$ cat src/rtl/mem_arb_pkg.sv
// Shared types for the core/debug memory arbiter.
// Holds the FSM state, owner encoding and burst-length default.
package mem_arb_pkg;

   typedef enum logic {
      ARB    = 1'b0,
      LOCK_D = 1'b1
   } state_e;

   typedef enum logic {
      OWN_C = 1'b0,
      OWN_D = 1'b1
   } owner_e;

   localparam int unsigned LOCK_MAX_DEF = 16;

endpackage

$ cat src/rtl/arb_rr2.sv
// Two-input round-robin grant (core vs debug) with its pointer register.
// The pointer only flips on a contested grant; the top may force it to core.
module arb_rr2
   import mem_arb_pkg::*;
(
   input  logic clk_i,
   input  logic rst_ni,
   input  logic req_c_i,
   input  logic req_d_i,
   input  logic mask_c_i,
   input  logic ptr_to_c_i,
   output logic gnt_c_o,
   output logic gnt_d_o
);

   owner_e ptr_q, ptr_d;
   logic   req_c;

   always_comb begin
      req_c   = req_c_i & ~mask_c_i;
      gnt_c_o = 1'b0;
      gnt_d_o = 1'b0;
      ptr_d   = ptr_q;
      if (req_c && req_d_i) begin
         if (ptr_q == OWN_C) begin
            gnt_c_o = 1'b1;
            ptr_d   = OWN_D;
         end else begin
            gnt_d_o = 1'b1;
            ptr_d   = OWN_C;
         end
      end else begin
         gnt_c_o = req_c;
         gnt_d_o = req_d_i;
      end
      if (ptr_to_c_i) begin
         ptr_d = OWN_C;
      end
   end

   always_ff @(posedge clk_i or negedge rst_ni) begin
      if (!rst_ni) begin
         ptr_q <= OWN_C;
      end else begin
         ptr_q <= ptr_d;
      end
   end

endmodule

$ cat src/rtl/mem_arbiter.sv
// Shares one memory port between the core LSU and a debug/loader master.
// Debug may lock the port for up to LOCK_MAX grants; reads return next cycle.
module mem_arbiter
   import mem_arb_pkg::*;
#(
   parameter int unsigned LOCK_MAX = LOCK_MAX_DEF
) (
   input  logic        i_clk,
   input  logic        i_reset,
   input  logic        i_c_req,
   input  logic [31:0] i_c_addr,
   input  logic        i_c_wren,
   input  logic [31:0] i_c_wdata,
   input  logic [2:0]  i_c_funct3,
   output logic        o_c_gnt,
   output logic        o_c_rvalid,
   output logic [31:0] o_c_rdata,
   input  logic        i_d_req,
   input  logic [31:0] i_d_addr,
   input  logic        i_d_wren,
   input  logic [31:0] i_d_wdata,
   input  logic [2:0]  i_d_funct3,
   input  logic        i_d_lock,
   output logic        o_d_gnt,
   output logic        o_d_rvalid,
   output logic [31:0] o_d_rdata,
   output logic        o_m_req,
   output logic [31:0] o_m_addr,
   output logic        o_m_wren,
   output logic [31:0] o_m_wdata,
   output logic [2:0]  o_m_funct3,
   input  logic [31:0] i_m_rdata
);

   localparam int CW = $clog2(LOCK_MAX + 1);
   localparam logic [CW-1:0] LMAX = CW'(LOCK_MAX);
   localparam bit CAN_LOCK = (LOCK_MAX > 1);

   state_e          state_q, state_d;
   logic [CW-1:0]   cnt_q, cnt_d;
   logic            rd_pend_q, rd_pend_d;
   owner_e          rd_own_q, rd_own_d;
   logic            gnt_c, gnt_d;
   logic            ptr_to_c;
   logic            lock_mode;

   assign lock_mode = (state_q == LOCK_D);

   // Requests are gated by reset so nothing is granted while held in reset.
   arb_rr2 u_rr (
      .clk_i      (i_clk),
      .rst_ni     (i_reset),
      .req_c_i    (i_c_req & i_reset),
      .req_d_i    (i_d_req & i_reset),
      .mask_c_i   (lock_mode),
      .ptr_to_c_i (ptr_to_c),
      .gnt_c_o    (gnt_c),
      .gnt_d_o    (gnt_d)
   );

   always_comb begin
      state_d  = state_q;
      cnt_d    = cnt_q;
      ptr_to_c = 1'b0;
      unique case (state_q)
         ARB: begin
            if (gnt_d && i_d_lock && CAN_LOCK) begin
               state_d = LOCK_D;
               cnt_d   = CW'(1);
            end
         end
         LOCK_D: begin
            if (gnt_d) begin
               cnt_d = cnt_q + CW'(1);
            end
            if (!i_d_lock || (gnt_d && (cnt_q + CW'(1)) == LMAX)) begin
               state_d  = ARB;
               cnt_d    = '0;
               ptr_to_c = 1'b1;
            end
         end
      endcase
   end

   always_comb begin
      o_c_gnt    = gnt_c;
      o_d_gnt    = gnt_d;
      o_m_req    = gnt_c | gnt_d;
      o_m_addr   = '0;
      o_m_wren   = 1'b0;
      o_m_wdata  = '0;
      o_m_funct3 = '0;
      if (gnt_c) begin
         o_m_addr   = i_c_addr;
         o_m_wren   = i_c_wren;
         o_m_wdata  = i_c_wdata;
         o_m_funct3 = i_c_funct3;
      end else if (gnt_d) begin
         o_m_addr   = i_d_addr;
         o_m_wren   = i_d_wren;
         o_m_wdata  = i_d_wdata;
         o_m_funct3 = i_d_funct3;
      end
      rd_pend_d = o_m_req & ~o_m_wren;
      rd_own_d  = gnt_d ? OWN_D : OWN_C;
   end

   always_ff @(posedge i_clk or negedge i_reset) begin
      if (!i_reset) begin
         state_q   <= ARB;
         cnt_q     <= '0;
         rd_pend_q <= 1'b0;
         rd_own_q  <= OWN_C;
      end else begin
         state_q   <= state_d;
         cnt_q     <= cnt_d;
         rd_pend_q <= rd_pend_d;
         rd_own_q  <= rd_own_d;
      end
   end

   assign o_c_rvalid = rd_pend_q & (rd_own_q == OWN_C);
   assign o_d_rvalid = rd_pend_q & (rd_own_q == OWN_D);
   assign o_c_rdata  = o_c_rvalid ? i_m_rdata : 32'h0;
   assign o_d_rdata  = o_d_rvalid ? i_m_rdata : 32'h0;

endmodule

$ cat config.mk
export PLATFORM = ihp-sg13g2
export DESIGN_NAME = mem_arbiter
export DESIGN_NICKNAME = d
export VERILOG_FILES = /design/src/rtl/mem_arb_pkg.sv /design/src/rtl/arb_rr2.sv /design/src/rtl/mem_arbiter.sv
export SDC_FILE = /design/constraint.sdc
export NUM_CORES = 1
export LEC_CHECK = 0
export ABC_AREA = 1
export BUFFER_PORTS_ARGS = -buffer_cell sg13g2_buf_2
export CORE_MARGIN = 30
export CORE_UTILIZATION = 25
export DETAILED_ROUTE_END_ITERATION = 12
export PLACE_DENSITY = 0.76
export SYNTH_ARGS = -nofsm -noshare
export SYNTH_HDL_FRONTEND = slang
export SYNTH_SLANG_ARGS = --single-unit
export TNS_END_PERCENT = 5
$ cat constraint.sdc
create_clock -name i_clk -period 1.1 [get_ports i_clk]
set_clock_uncertainty 0.1 [all_clocks]
set_input_delay 0.275 -clock i_clk [delete_from_list [all_inputs] [get_ports i_clk]]
set_output_delay 0.275 -clock i_clk [all_outputs]
set_load 0.01 [all_outputs]
==> out/results.txt, run 1 <==
outcome: finished, violations left
failing checks: setup timing
first-pass GRT wire length: 28880 microns
initial core utilization: 25.37%
syn_area_per_cell: 8.524 sq um
Slew headroom: 90.66%
DR iter-0 viols: 187
CTS Buffer Depth: 2
grt total ovfl: 0
Slew Limit Fails: 0
Final setup viols: 133
CTS root buf: buf_4
mapped cell area: 3273 sq um
CTS Hold Bufs: 0
maxcap violations: 0
area occupied by multi-input gates: 2172 sq um
Crit Reg-Reg Startpoint: lock_mode
CP dominant cell by count: buf_16
Yosys reg bits: 9
Clock Sinks: 9
Startpoint Class: primary input
chip height: 174.4 microns
worst setup path startpoint: i_c_req
Place WS: -550.2 ps
die width: 174.4 microns
cell row count: 30
RSZ-0062 raised after global routing: yes
pin count of the biggest net entering global routing: 9
sequential element share of the synthesized area: 13.47%
WL Metal2: 10390 microns
core region area: 12900 sq um
# IOs: 310
VDD IR max: 8.091 mV
top cell family by delay on the critical path: buffers and inverters
Final WS setup: -374.3 ps
Min-Delay Path Depth: 2
die area: 30420 sq um
predominant post-synthesis flop cell: dfrbpq_1
final wirelength: 21310 microns
detailed placer's ending HPWL: 19330 microns
routed wl Metal3: 10610 microns
final period utilization: 134.0%
Buf/Inv on CP: 6
Max stage delay on crit path: 130 ps
cell with the largest stage delay on the worst path: buf_2
Metal4 WL post-DR: 303 microns
Worst Tran Pin Value: 234.2 ps
clock buffer count from CTS: 3
reg2reg path depth: 9
Crit Path Max Fanout: 7
CTS tree: built
initial antenna violation count: 0
via/cell ratio: 4.642
Hold Startpoint: cnt_q[2]
Ant. Diodes: 0
Overall Global Routing Usage: 8.813%
layout net count: 914
Layout fillers: 771
Crit Path Class: primary input to output pin
Reg clk slew, reported paths: 40 ps
critical path cell sequence: buf_16 > nand2_2 > nor2_2 > inv_2 > a21oi_2 > buf_2 > buf_16 > buf_16 > nand2_2 > o21ai_1 > buf_2
Reg-to-Reg End: rd_pend_q
placer congestion estimate: 0.6638
number of synthesis warnings: 1
Net Count, Synth: 557
crit end category: output pin
Netlist cell types: 21
Fin. Hold Viols: 0
wire per inst: 28.80 microns
Worst-Skew Late Latency: 170 ps
Leak Pwr: 416.5 nW
final core occ: 56.20%
min cycle time layout: 1474 ps
Finished Layout Cells: 740
Hold Path End: cnt_q[2]
FMAX: 678.3 MHz
router iterations before antenna repair: 4
number of port buffers: 309
max-fanout violation count: 0
setup TNS: -27590 ps
via count: 3435
R2R setup slack: 50 ps
Tap Count: 0
synthesis-to-finish area growth: 121.5%
Hold Crit Class: flop to flop
post-route ant nets: 0
vias in the first global route: 3401
CP arrival: 1100 ps
power per cell area: 384.9 nW/um^2
H-tree levels: 1
Syn Inst Count: 384
placed instance count: 731
share of cells above drive strength 1: 56.89%
Post-route DRC: 0
Reg area: 444.5 sq um
CP required: 720 ps
logic make-up (layout without fill, tap and decap cells):
logic type | after synthesis | count (layout) | share of synthesized area [%]
simple gates | 159 | 159 | 37.03
compound gates | 80 | 80 | 22.34
flops | 9 | 9 | 13.47
buf+inv | 134 | 490 | 26.27
xor+xnor | 2 | 2 | 0.8869
report_power, final:
group / internal (mW) / total [mW] / switching (mW)
logic: 1.03 / 1.97 / 0.944
registers: 0.584 / 0.642 / 0.0587
clock network: 0.103 / 0.177 / 0.0743
metal layers:
| metal | vias to the layer above | share of wire [%] | track usage [%] |
|---|---|---|---|
| Metal1 | 1838 | - | - |
| Metal2 | 1515 | 49 | 19.94 |
| Metal3 | 82 | 50 | 15.62 |
| Metal4 | 0 | 1.4 | 0.1158 |
| Metal5 | - | 0 | 0 |
final cells by class:
cell class                 count  share of cell area, %
sequential                     9                  6.131
clock buffer                   3                 0.6006
timing repair buffer         373                  54.70
clock inverter                 1                0.07508
multi-input combinational    241                  29.96
inverter                     113                  8.534
state kept, by name, indices dropped and copies added, names as in the netlist:
signal / cells
cnt_q: 5
lock_mode: 1
rd_own_q: 1
rd_pend_q: 1
u_rr.ptr_q: 1
synth_stat cells, types with 3 or more instances:
| cell type | instances | area share [%] |
|---|---|---|
| nor2_1 | 70 | 16 |
| nand2_2 | 3 | 1.0 |
| buf_1 | 6 | 1.3 |
| dfrbpq_1 | 9 | 13 |
| nand4_1 | 4 | 1.3 |
| buf_2 | 10 | 2.8 |
| o21ai_1 | 69 | 19 |
| inv_1 | 112 | 19 |
| a21oi_1 | 10 | 2.8 |
| nand2_1 | 74 | 16 |
| buf_8 | 4 | 2.9 |
worst min-delay path, delay by kind of cell (launching register included):
family	cells	cell delay (ps)
AO/OA/AOI/OAI	2	80
flip-flops	1	180
per-stage QoR:
stage               hold slack (ps)  total power, mW  instance area (sq um)
finish                        187.6            2.791                   7250
CTS                           193.6            2.727                   7125
global route                  206.8            2.951                   7250
detailed placement            180.4            2.225                   6459
global placement              171.9            2.180                   6452
floorplan                     161.2            1.320                   3304
worst max-delay path by stage:
stage | slack (ps) | endpoint | cells after the start
after floorplan | -130 | o_m_addr[19] | 7
after global placement | -340 | o_m_wdata[12] | 10
after detailed placement | -550 | o_m_wdata[8] | 11
after CTS | -350 | o_m_addr[29] | 11
after global routing | -430 | o_m_addr[29] | 11
final | -370 | o_m_wdata[20] | 11
cells in the final DEF (no fill, tap or decap):
cell / instances
a21oi_1: 10
a21oi_2: 1
buf_1: 22
buf_16: 13
buf_2: 322
buf_4: 12
buf_8: 7
dfrbpq_1: 7
dfrbpq_2: 2
inv_1: 112
inv_2: 2
nand2_1: 23
nand2_2: 54
nand2b_1: 1
nand3_1: 2
nand4_1: 4
nor2_1: 67
nor2_2: 5
nor2b_2: 1
nor3_2: 2
o21ai_1: 69
xnor2_1: 1
xor2_1: 1
timing repair:
item / 4_1_cts / 5_1_grt
gates resized for setup: 81 / 24
setup buffers: 5 / 0
endpoints found under the setup margin: 140 / 139
pin swaps: 2 / 1
cloned: 0 / 0
endpoints found under the hold margin: 0 / 0
(Power assumes the default switching activity.)
==> inputs of run 2 (changes only) <==
CELL_PAD_IN_SITES_DETAIL_PLACEMENT = 1   (was default)
CELL_PAD_IN_SITES_GLOBAL_PLACEMENT = 1   (was default)
CORE_UTILIZATION = 17   (was 25)
HOLD_SLACK_MARGIN = 0.12   (was default)
PLACE_DENSITY = 0.87   (was 0.76)
==> out/results.txt, run 2 (synthesis gave the netlist of run 1 again) <==
Post-route DRC: 0 (unchanged)
via/cell ratio: 4.528 (-2.4%)
Slew headroom: 93.82% (+3.2 points)
worst setup path startpoint: i_c_req
Reg-to-Reg End: u_rr.ptr_q
most frequent cells in the layout: 314 x buf_2, 111 x inv_1, 69 x o21ai_1
Layout fillers: 1568 (+100%)
CP required: 720 ps (about the same)
outcome: finished, violations left
final period utilization: 131.4% (-2.6 points)
max-fanout violation count: 0 (unchanged)
crit end category: output pin
H-tree levels: 1 (unchanged)
Worst-Skew Late Latency: 170 ps (about the same)
reg2reg path depth: 10 (+1)
Overall Global Routing Usage: 7.331% (-1.5 points)
Final setup viols: 140 (+5.3%)
Max stage delay on crit path: 130 ps (about the same)
power per cell area: 386.4 nW/um^2 (+0.39%)
Reg area: 444.5 sq um (unchanged)
most common cell after layout, fill and taps aside: buf_2
die area: 39510 sq um (+30%)
CTS Hold Bufs: 0 (unchanged)
CTS Buffer Depth: 2 (unchanged)
Startpoint Class: primary input
grt total ovfl: 0 (unchanged)
final core occ: 38.86% (-17 points)
failing checks: setup timing
maxcap violations: 0 (unchanged)
Final WS setup: -345.3 ps (+28.98 ps)
max reg flops: 5 (unchanged)
post-route ant nets: 0 (unchanged)
VDD IR max: 5.324 mV (-34%)
Reg clk slew, reported paths: 40 ps (about the same)
initial core utilization: 17.40% (-8.0 points)
clock buffer count from CTS: 3 (unchanged)
router iterations before antenna repair: 4 (unchanged)
CTS tree: built
Leak Pwr: 693.7 nW (+67%)
RSZ-0062 raised after global routing: yes
Worst Tran Pin Value: 155.0 ps (-79.20 ps)
Crit Path Class: primary input to output pin
# IOs: 310 (unchanged)
synthesis-to-finish area growth: 123.3%
post-layout instance area: 7310 sq um (+0.83%)
detailed placer's ending HPWL: 21030 microns (+8.8%)
placer congestion estimate: 0.6427 (-3.2%)
total power draw: 2.825 mW (+1.2%)
area occupied by multi-input gates: 2074 sq um (-4.5%)
chip height: 198.8 microns (+14%)
via count: 3351 (-2.4%)
cell row count: 36 (+20%)
core region area: 18810 sq um (+46%)
CP dominant cell by count: buf_1
Slew Limit Fails: 0 (unchanged)
FMAX: 691.9 MHz (+2.0%)
CTS root buf: buf_4
pin count of the biggest net entering global routing: 9 (unchanged)
number of port buffers: 309 (unchanged)
vias in the first global route: 3581 (+5.3%)
critical path cell sequence: buf_8 > nand2_2 > buf_1 > nor3_2 > nor2_2 > inv_4 > buf_16 > buf_1 > o21ai_1 > buf_2
crit path to: o_m_funct3[0]
die width: 198.8 microns (+14%)
Tap Count: 0 (unchanged)
cell with the largest stage delay on the worst path: o21ai_1
DR iter-0 viols: 165 (-12%)
first-pass GRT wire length: 30560 microns (+5.8%)
Ant. Diodes: 0 (unchanged)
final wirelength: 23300 microns (+9.3%)
Hold Crit Class: flop to flop
R2R setup slack: -50 ps (-100 ps)
Crit Path Max Fanout: 8 (+1)
share of cells above drive strength 1: 53.51% (-3.4 points)
Crit Reg-Reg Startpoint: lock_mode
Placed Area: 6486 sq um (+0.42%)
wire per inst: 31.49 microns (+9.3%)
Clock Sinks: 9 (unchanged)
Top reg by flops: cnt_q
Fin. Hold Viols: 0 (unchanged)
CP arrival: 1070 ps (-30 ps)
min cycle time layout: 1445 ps (-28.99 ps)
initial antenna violation count: 0 (unchanged)
layout net count: 914 (unchanged)
## run 2: changes by cell type in the layout (fill, tap and decap cells not counted), moves of 2 or more
cell	previous run	this run
inv_4	0	2
buf_2	322	314
buf_1	22	20
a21oi_2	1	3
nand2_2	54	25
buf_8	7	17
a21oi_1	10	8
nand2_1	23	52
## run 2: cell type report
| class | instances | area share (%) |
|---|---|---|
| Clock buffer | 3 | 0.5957 |
| Clock inverter | 1 | 0.07446 |
| Inverter | 113 | 8.588 |
| Multi-Input combinational cell | 241 | 28.37 |
| Sequential cell | 9 | 6.081 |
| Timing Repair Buffer | 373 | 56.29 |
## run 2: timing repair
action                                  CTS  global route
pin swaps                                 5             8
setup buffers                            10             1
resized for setup                        57            27
endpoints found under the setup margin  140           144
## run 2: worst min-delay path by stage
stage                  start  endpoint  slack, ps  cells past startpoint
global placement    cnt_q[3]  cnt_q[3]        180                      2
finish              cnt_q[3]  cnt_q[3]        180                      2
global route        cnt_q[3]  cnt_q[3]        200                      2
floorplan           cnt_q[3]  cnt_q[3]        160                      2
CTS                 cnt_q[3]  cnt_q[3]        190                      2
detailed placement  cnt_q[2]  cnt_q[2]        180                      2
## run 2: report_power, final
part | internal (mW) | switching [mW] | total, mW
Clock | 0.103 | 0.0765 | 0.180
Sequential | 0.584 | 0.0577 | 0.641
Combinational | 1.05 | 0.950 | 2.00
Total | 1.74 | 1.08 | 2.82
## run 2: metrics by stage
step	worst slack (ps)	setup TNS (ps)	hold slack (ps)	cells
final	-345.3	-27400	184.4	740
after floorplan	-133.3	-6347	161.2	384
after detailed placement	-428.2	-25660	180.0	725
after global placement	-363.2	-24070	175.4	725
after CTS	-352.5	-27470	192.9	739
after global routing	-407.9	-35730	199.1	740
## run 2: per-layer routing
| layer | routed length (microns) | global-route usage [%] | part of all wire (%) | up-vias |
|---|---|---|---|---|
| Metal3 | 12400 | 13.77 | 53 | 20 |
| Metal4 | 66 | 0 | 0.28 | 0 |
| Metal5 | 0 | 0 | 0 | - |
| Metal2 | 10840 | 15.69 | 47 | 1488 |
| Metal1 | - | - | - | 1843 |
## run 2: critical path, delay by kind of cell
family / cells / cell delay (ps)
AO/OA/AOI/OAI: 1 / 130
buffers and inverters: 6 / 480
AND/OR/NAND/NOR: 3 / 170
==> inputs of run 3 (changes only) <==
CELL_PAD_IN_SITES_DETAIL_PLACEMENT = 0   (was 1)
CELL_PAD_IN_SITES_GLOBAL_PLACEMENT = 2   (was 1)
CORE_UTILIZATION = 12   (was 17)
PLACE_DENSITY = 0.88   (was 0.87)
==> out/results.txt, run 3 (synthesis gave the netlist of run 1 again) <==
Place WS: -354.3 ps (+73.91 ps)
vias in the first global route: 3389 (-5.4%)
area occupied by multi-input gates: 2045 sq um (-1.4%)
placer congestion estimate: 0.6374 (-0.82%)
Overall Global Routing Usage: 5.308% (-2.0 points)
final wirelength: 21470 microns (-7.9%)
Hold Crit Class: flop to flop
Slew headroom: 91.08% (-2.7 points)
Final setup viols: 139 (-0.71%)
CP arrival: 1030 ps (-40 ps)
Startpoint Class: primary input
crit end category: output pin
Reg area: 440.9 sq um (-0.82%)
Psw: 1.025 mW (-5.5%)
Ant. Diodes: 0 (unchanged)
Tap Count: 0 (unchanged)
chip height: 225.2 microns (+13%)
share of cells above drive strength 1: 52.66% (-0.85 points)
Max stage delay on crit path: 150 ps (+20 ps)
Buf/Inv on CP: 5 (-1)
Finished Layout Cells: 733 (-0.95%)
initial core utilization: 12.23% (-5.2 points)
CTS tree: built
outcome: finished, violations left
# IOs: 310 (unchanged)
CP Depth: 10 (unchanged)
Internal: 1.714 mW (-1.5%)
grt total ovfl: 0 (unchanged)
CTS Buffer Depth: 2 (unchanged)
detailed placer's ending HPWL: 19760 microns (-6.0%)
switching share of power: 37.41% (-0.99 points)
Min-Delay Path Depth: 2 (unchanged)
Logic pwr share: 66.8% (-4.1 points)
CTS root buf: buf_8
Reg clk slew, reported paths: 20 ps (-20 ps)
number of port buffers: 309 (unchanged)
critical path cell sequence: buf_16 > nand2_2 > nor2_2 > inv_2 > a21oi_2 > buf_2 > buf_8 > nand2_1 > o21ai_1 > buf_2
pin count of the biggest net entering global routing: 9 (unchanged)
Worst-Skew Late Latency: 120 ps (-50 ps)
router iterations before antenna repair: 4 (unchanged)
cell row count: 43 (+19%)
max reg flops: 5 (unchanged)
Fin. Hold Viols: 0 (unchanged)
clock power share: 10.6% (+4.2 points)
Final WS setup: -308.7 ps (+36.62 ps)
Slew Limit Fails: 0 (unchanged)
FMAX: 709.9 MHz (+2.6%)
Metal4 WL post-DR: 183 microns (+180%)
Leak Pwr: 1272 nW (+83%)
Top reg by flops: cnt_q
failing checks: setup timing
first-pass GRT wire length: 28760 microns (-5.9%)
via/cell ratio: 4.446 (-1.8%)
Crit Path Class: primary input to output pin
post-route ant nets: 0 (unchanged)
power per cell area: 391.0 nW/um^2 (+1.2%)
RSZ-0062 raised after global routing: yes
DR iter-0 viols: 150 (-9.1%)
layout net count: 907 (-0.77%)
H-tree levels: 1 (unchanged)
core region area: 26760 sq um (+42%)
maxcap violations: 0 (unchanged)
cell with the largest stage delay on the worst path: buf_2
reg2reg path depth: 7 (-3)
top cell family by delay on the critical path: buffers and inverters
Clock Sinks: 9 (unchanged)
VDD IR max: 3.968 mV (-25%)
placed instance count: 727 (+0.28%)
most common cell after layout, fill and taps aside: buf_2
clock buffer count from CTS: 3 (unchanged)
Layout fillers: 1975 (+26%)
die width: 225.2 microns (+13%)
wire per inst: 29.29 microns (-7.0%)
die area: 50690 sq um (+28%)
Worst Tran Pin Value: 223.6 ps (+68.56 ps)
routed wl Metal3: 10390 microns (-16%)
Post-route DRC: 0 (unchanged)
Crit Path Max Fanout: 8 (unchanged)
Top Metal Used: Metal4
Sequential Power Share: 22.6% (about the same)
CP dominant cell by count: buf_2
CP required: 720 ps (about the same)
most frequent cells in the layout: 316 x buf_2, 109 x inv_1, 69 x o21ai_1
synthesis-to-finish area growth: 114.1%
WL Metal2: 10890 microns (+0.51%)
min cycle time layout: 1409 ps (-36.62 ps)
via count: 3259 (-2.7%)
initial antenna violation count: 0 (unchanged)
max-fanout violation count: 0 (unchanged)
final period utilization: 128.1% (-3.3 points)
[run 3: cell types whose count changed in the layout (fill, tap and decap cells not counted), moves of 3 or more]
cell | before | now
buf_16 | 13 | 6
nand2_1 | 52 | 57
nand2_2 | 25 | 20
buf_1 | 20 | 16
buf_8 | 17 | 20
[run 3: final timing paths]
path | start | endpoint | slack [ps]
worst max-delay path | i_c_req | o_m_wdata[16] | -310
worst min-delay path | cnt_q[3] | cnt_q[3] | 180
worst max register to register | lock_mode | cnt_q[1] | 40
worst min register to register | cnt_q[3] | cnt_q[3] | 180
max in group asynchronous | i_reset | rd_pend_q | 410
min in group asynchronous | i_reset | u_rr.ptr_q | 350
[run 3: repair_timing]
item | in CTS | in global routing
hold buffers | 0 | 0
pin swaps | 2 | 3
setup buffers | 1 | 1
endpoints found under the setup margin | 140 | 144
hold endpoints to repair | 0 | 0
gates resized for setup | 33 | 21
[run 3: per-stage QoR]
stage	power (mW)	util (%)	instance area, sq um	hold WS (ps)	TNS [ps]
2_1_floorplan	1.320	-	3304	161.2	-6347
3_3_place_gp	2.310	24.37	6521	172.3	-22500
3_5_place_dp	2.302	24.37	6521	175.2	-23820
4_1_cts	2.704	25.54	6835	183.7	-23550
5_1_grt	2.929	26.19	7009	194.6	-32420
6_report	2.741	26.19	7009	180.0	-21320
[run 3: area by class of cell]
cell class | count | share of cell area (%)
Clock inverter | 1 | 0.07766
Multi-Input combinational cell | 241 | 29.17
Clock buffer | 3 | 1.010
Inverter | 113 | 9.009
Sequential cell | 9 | 6.290
Timing Repair Buffer | 366 | 54.44
[run 3: layer usage]
layer / vias to the layer above / track usage, %
Metal4: 0 / 0
Metal1: 1824 / -
Metal3: 22 / 9.329
Metal5: - / 0
Metal2: 1413 / 12.17
[run 3: power by group through the flow]
stage / registers [mW] / clock network, mW / logic (mW)
2_1_floorplan: 0.632 / 0 / 0.688
3_3_place_gp: 0.621 / 0 / 1.69
3_5_place_dp: 0.624 / 0 / 1.68
4_1_cts: 0.621 / 0.302 / 1.78
5_1_grt: 0.627 / 0.309 / 1.99
6_report: 0.619 / 0.290 / 1.83
[run 3: worst reg2reg max path, stage by stage (launching register included)]
cell and delay (ps):
dfrbpq_1 210, nor3_2 60, nor2_2 90, buf_1 150, nand2_1 100, nand2_2 90
a21oi_1 80, a21oi_1 70
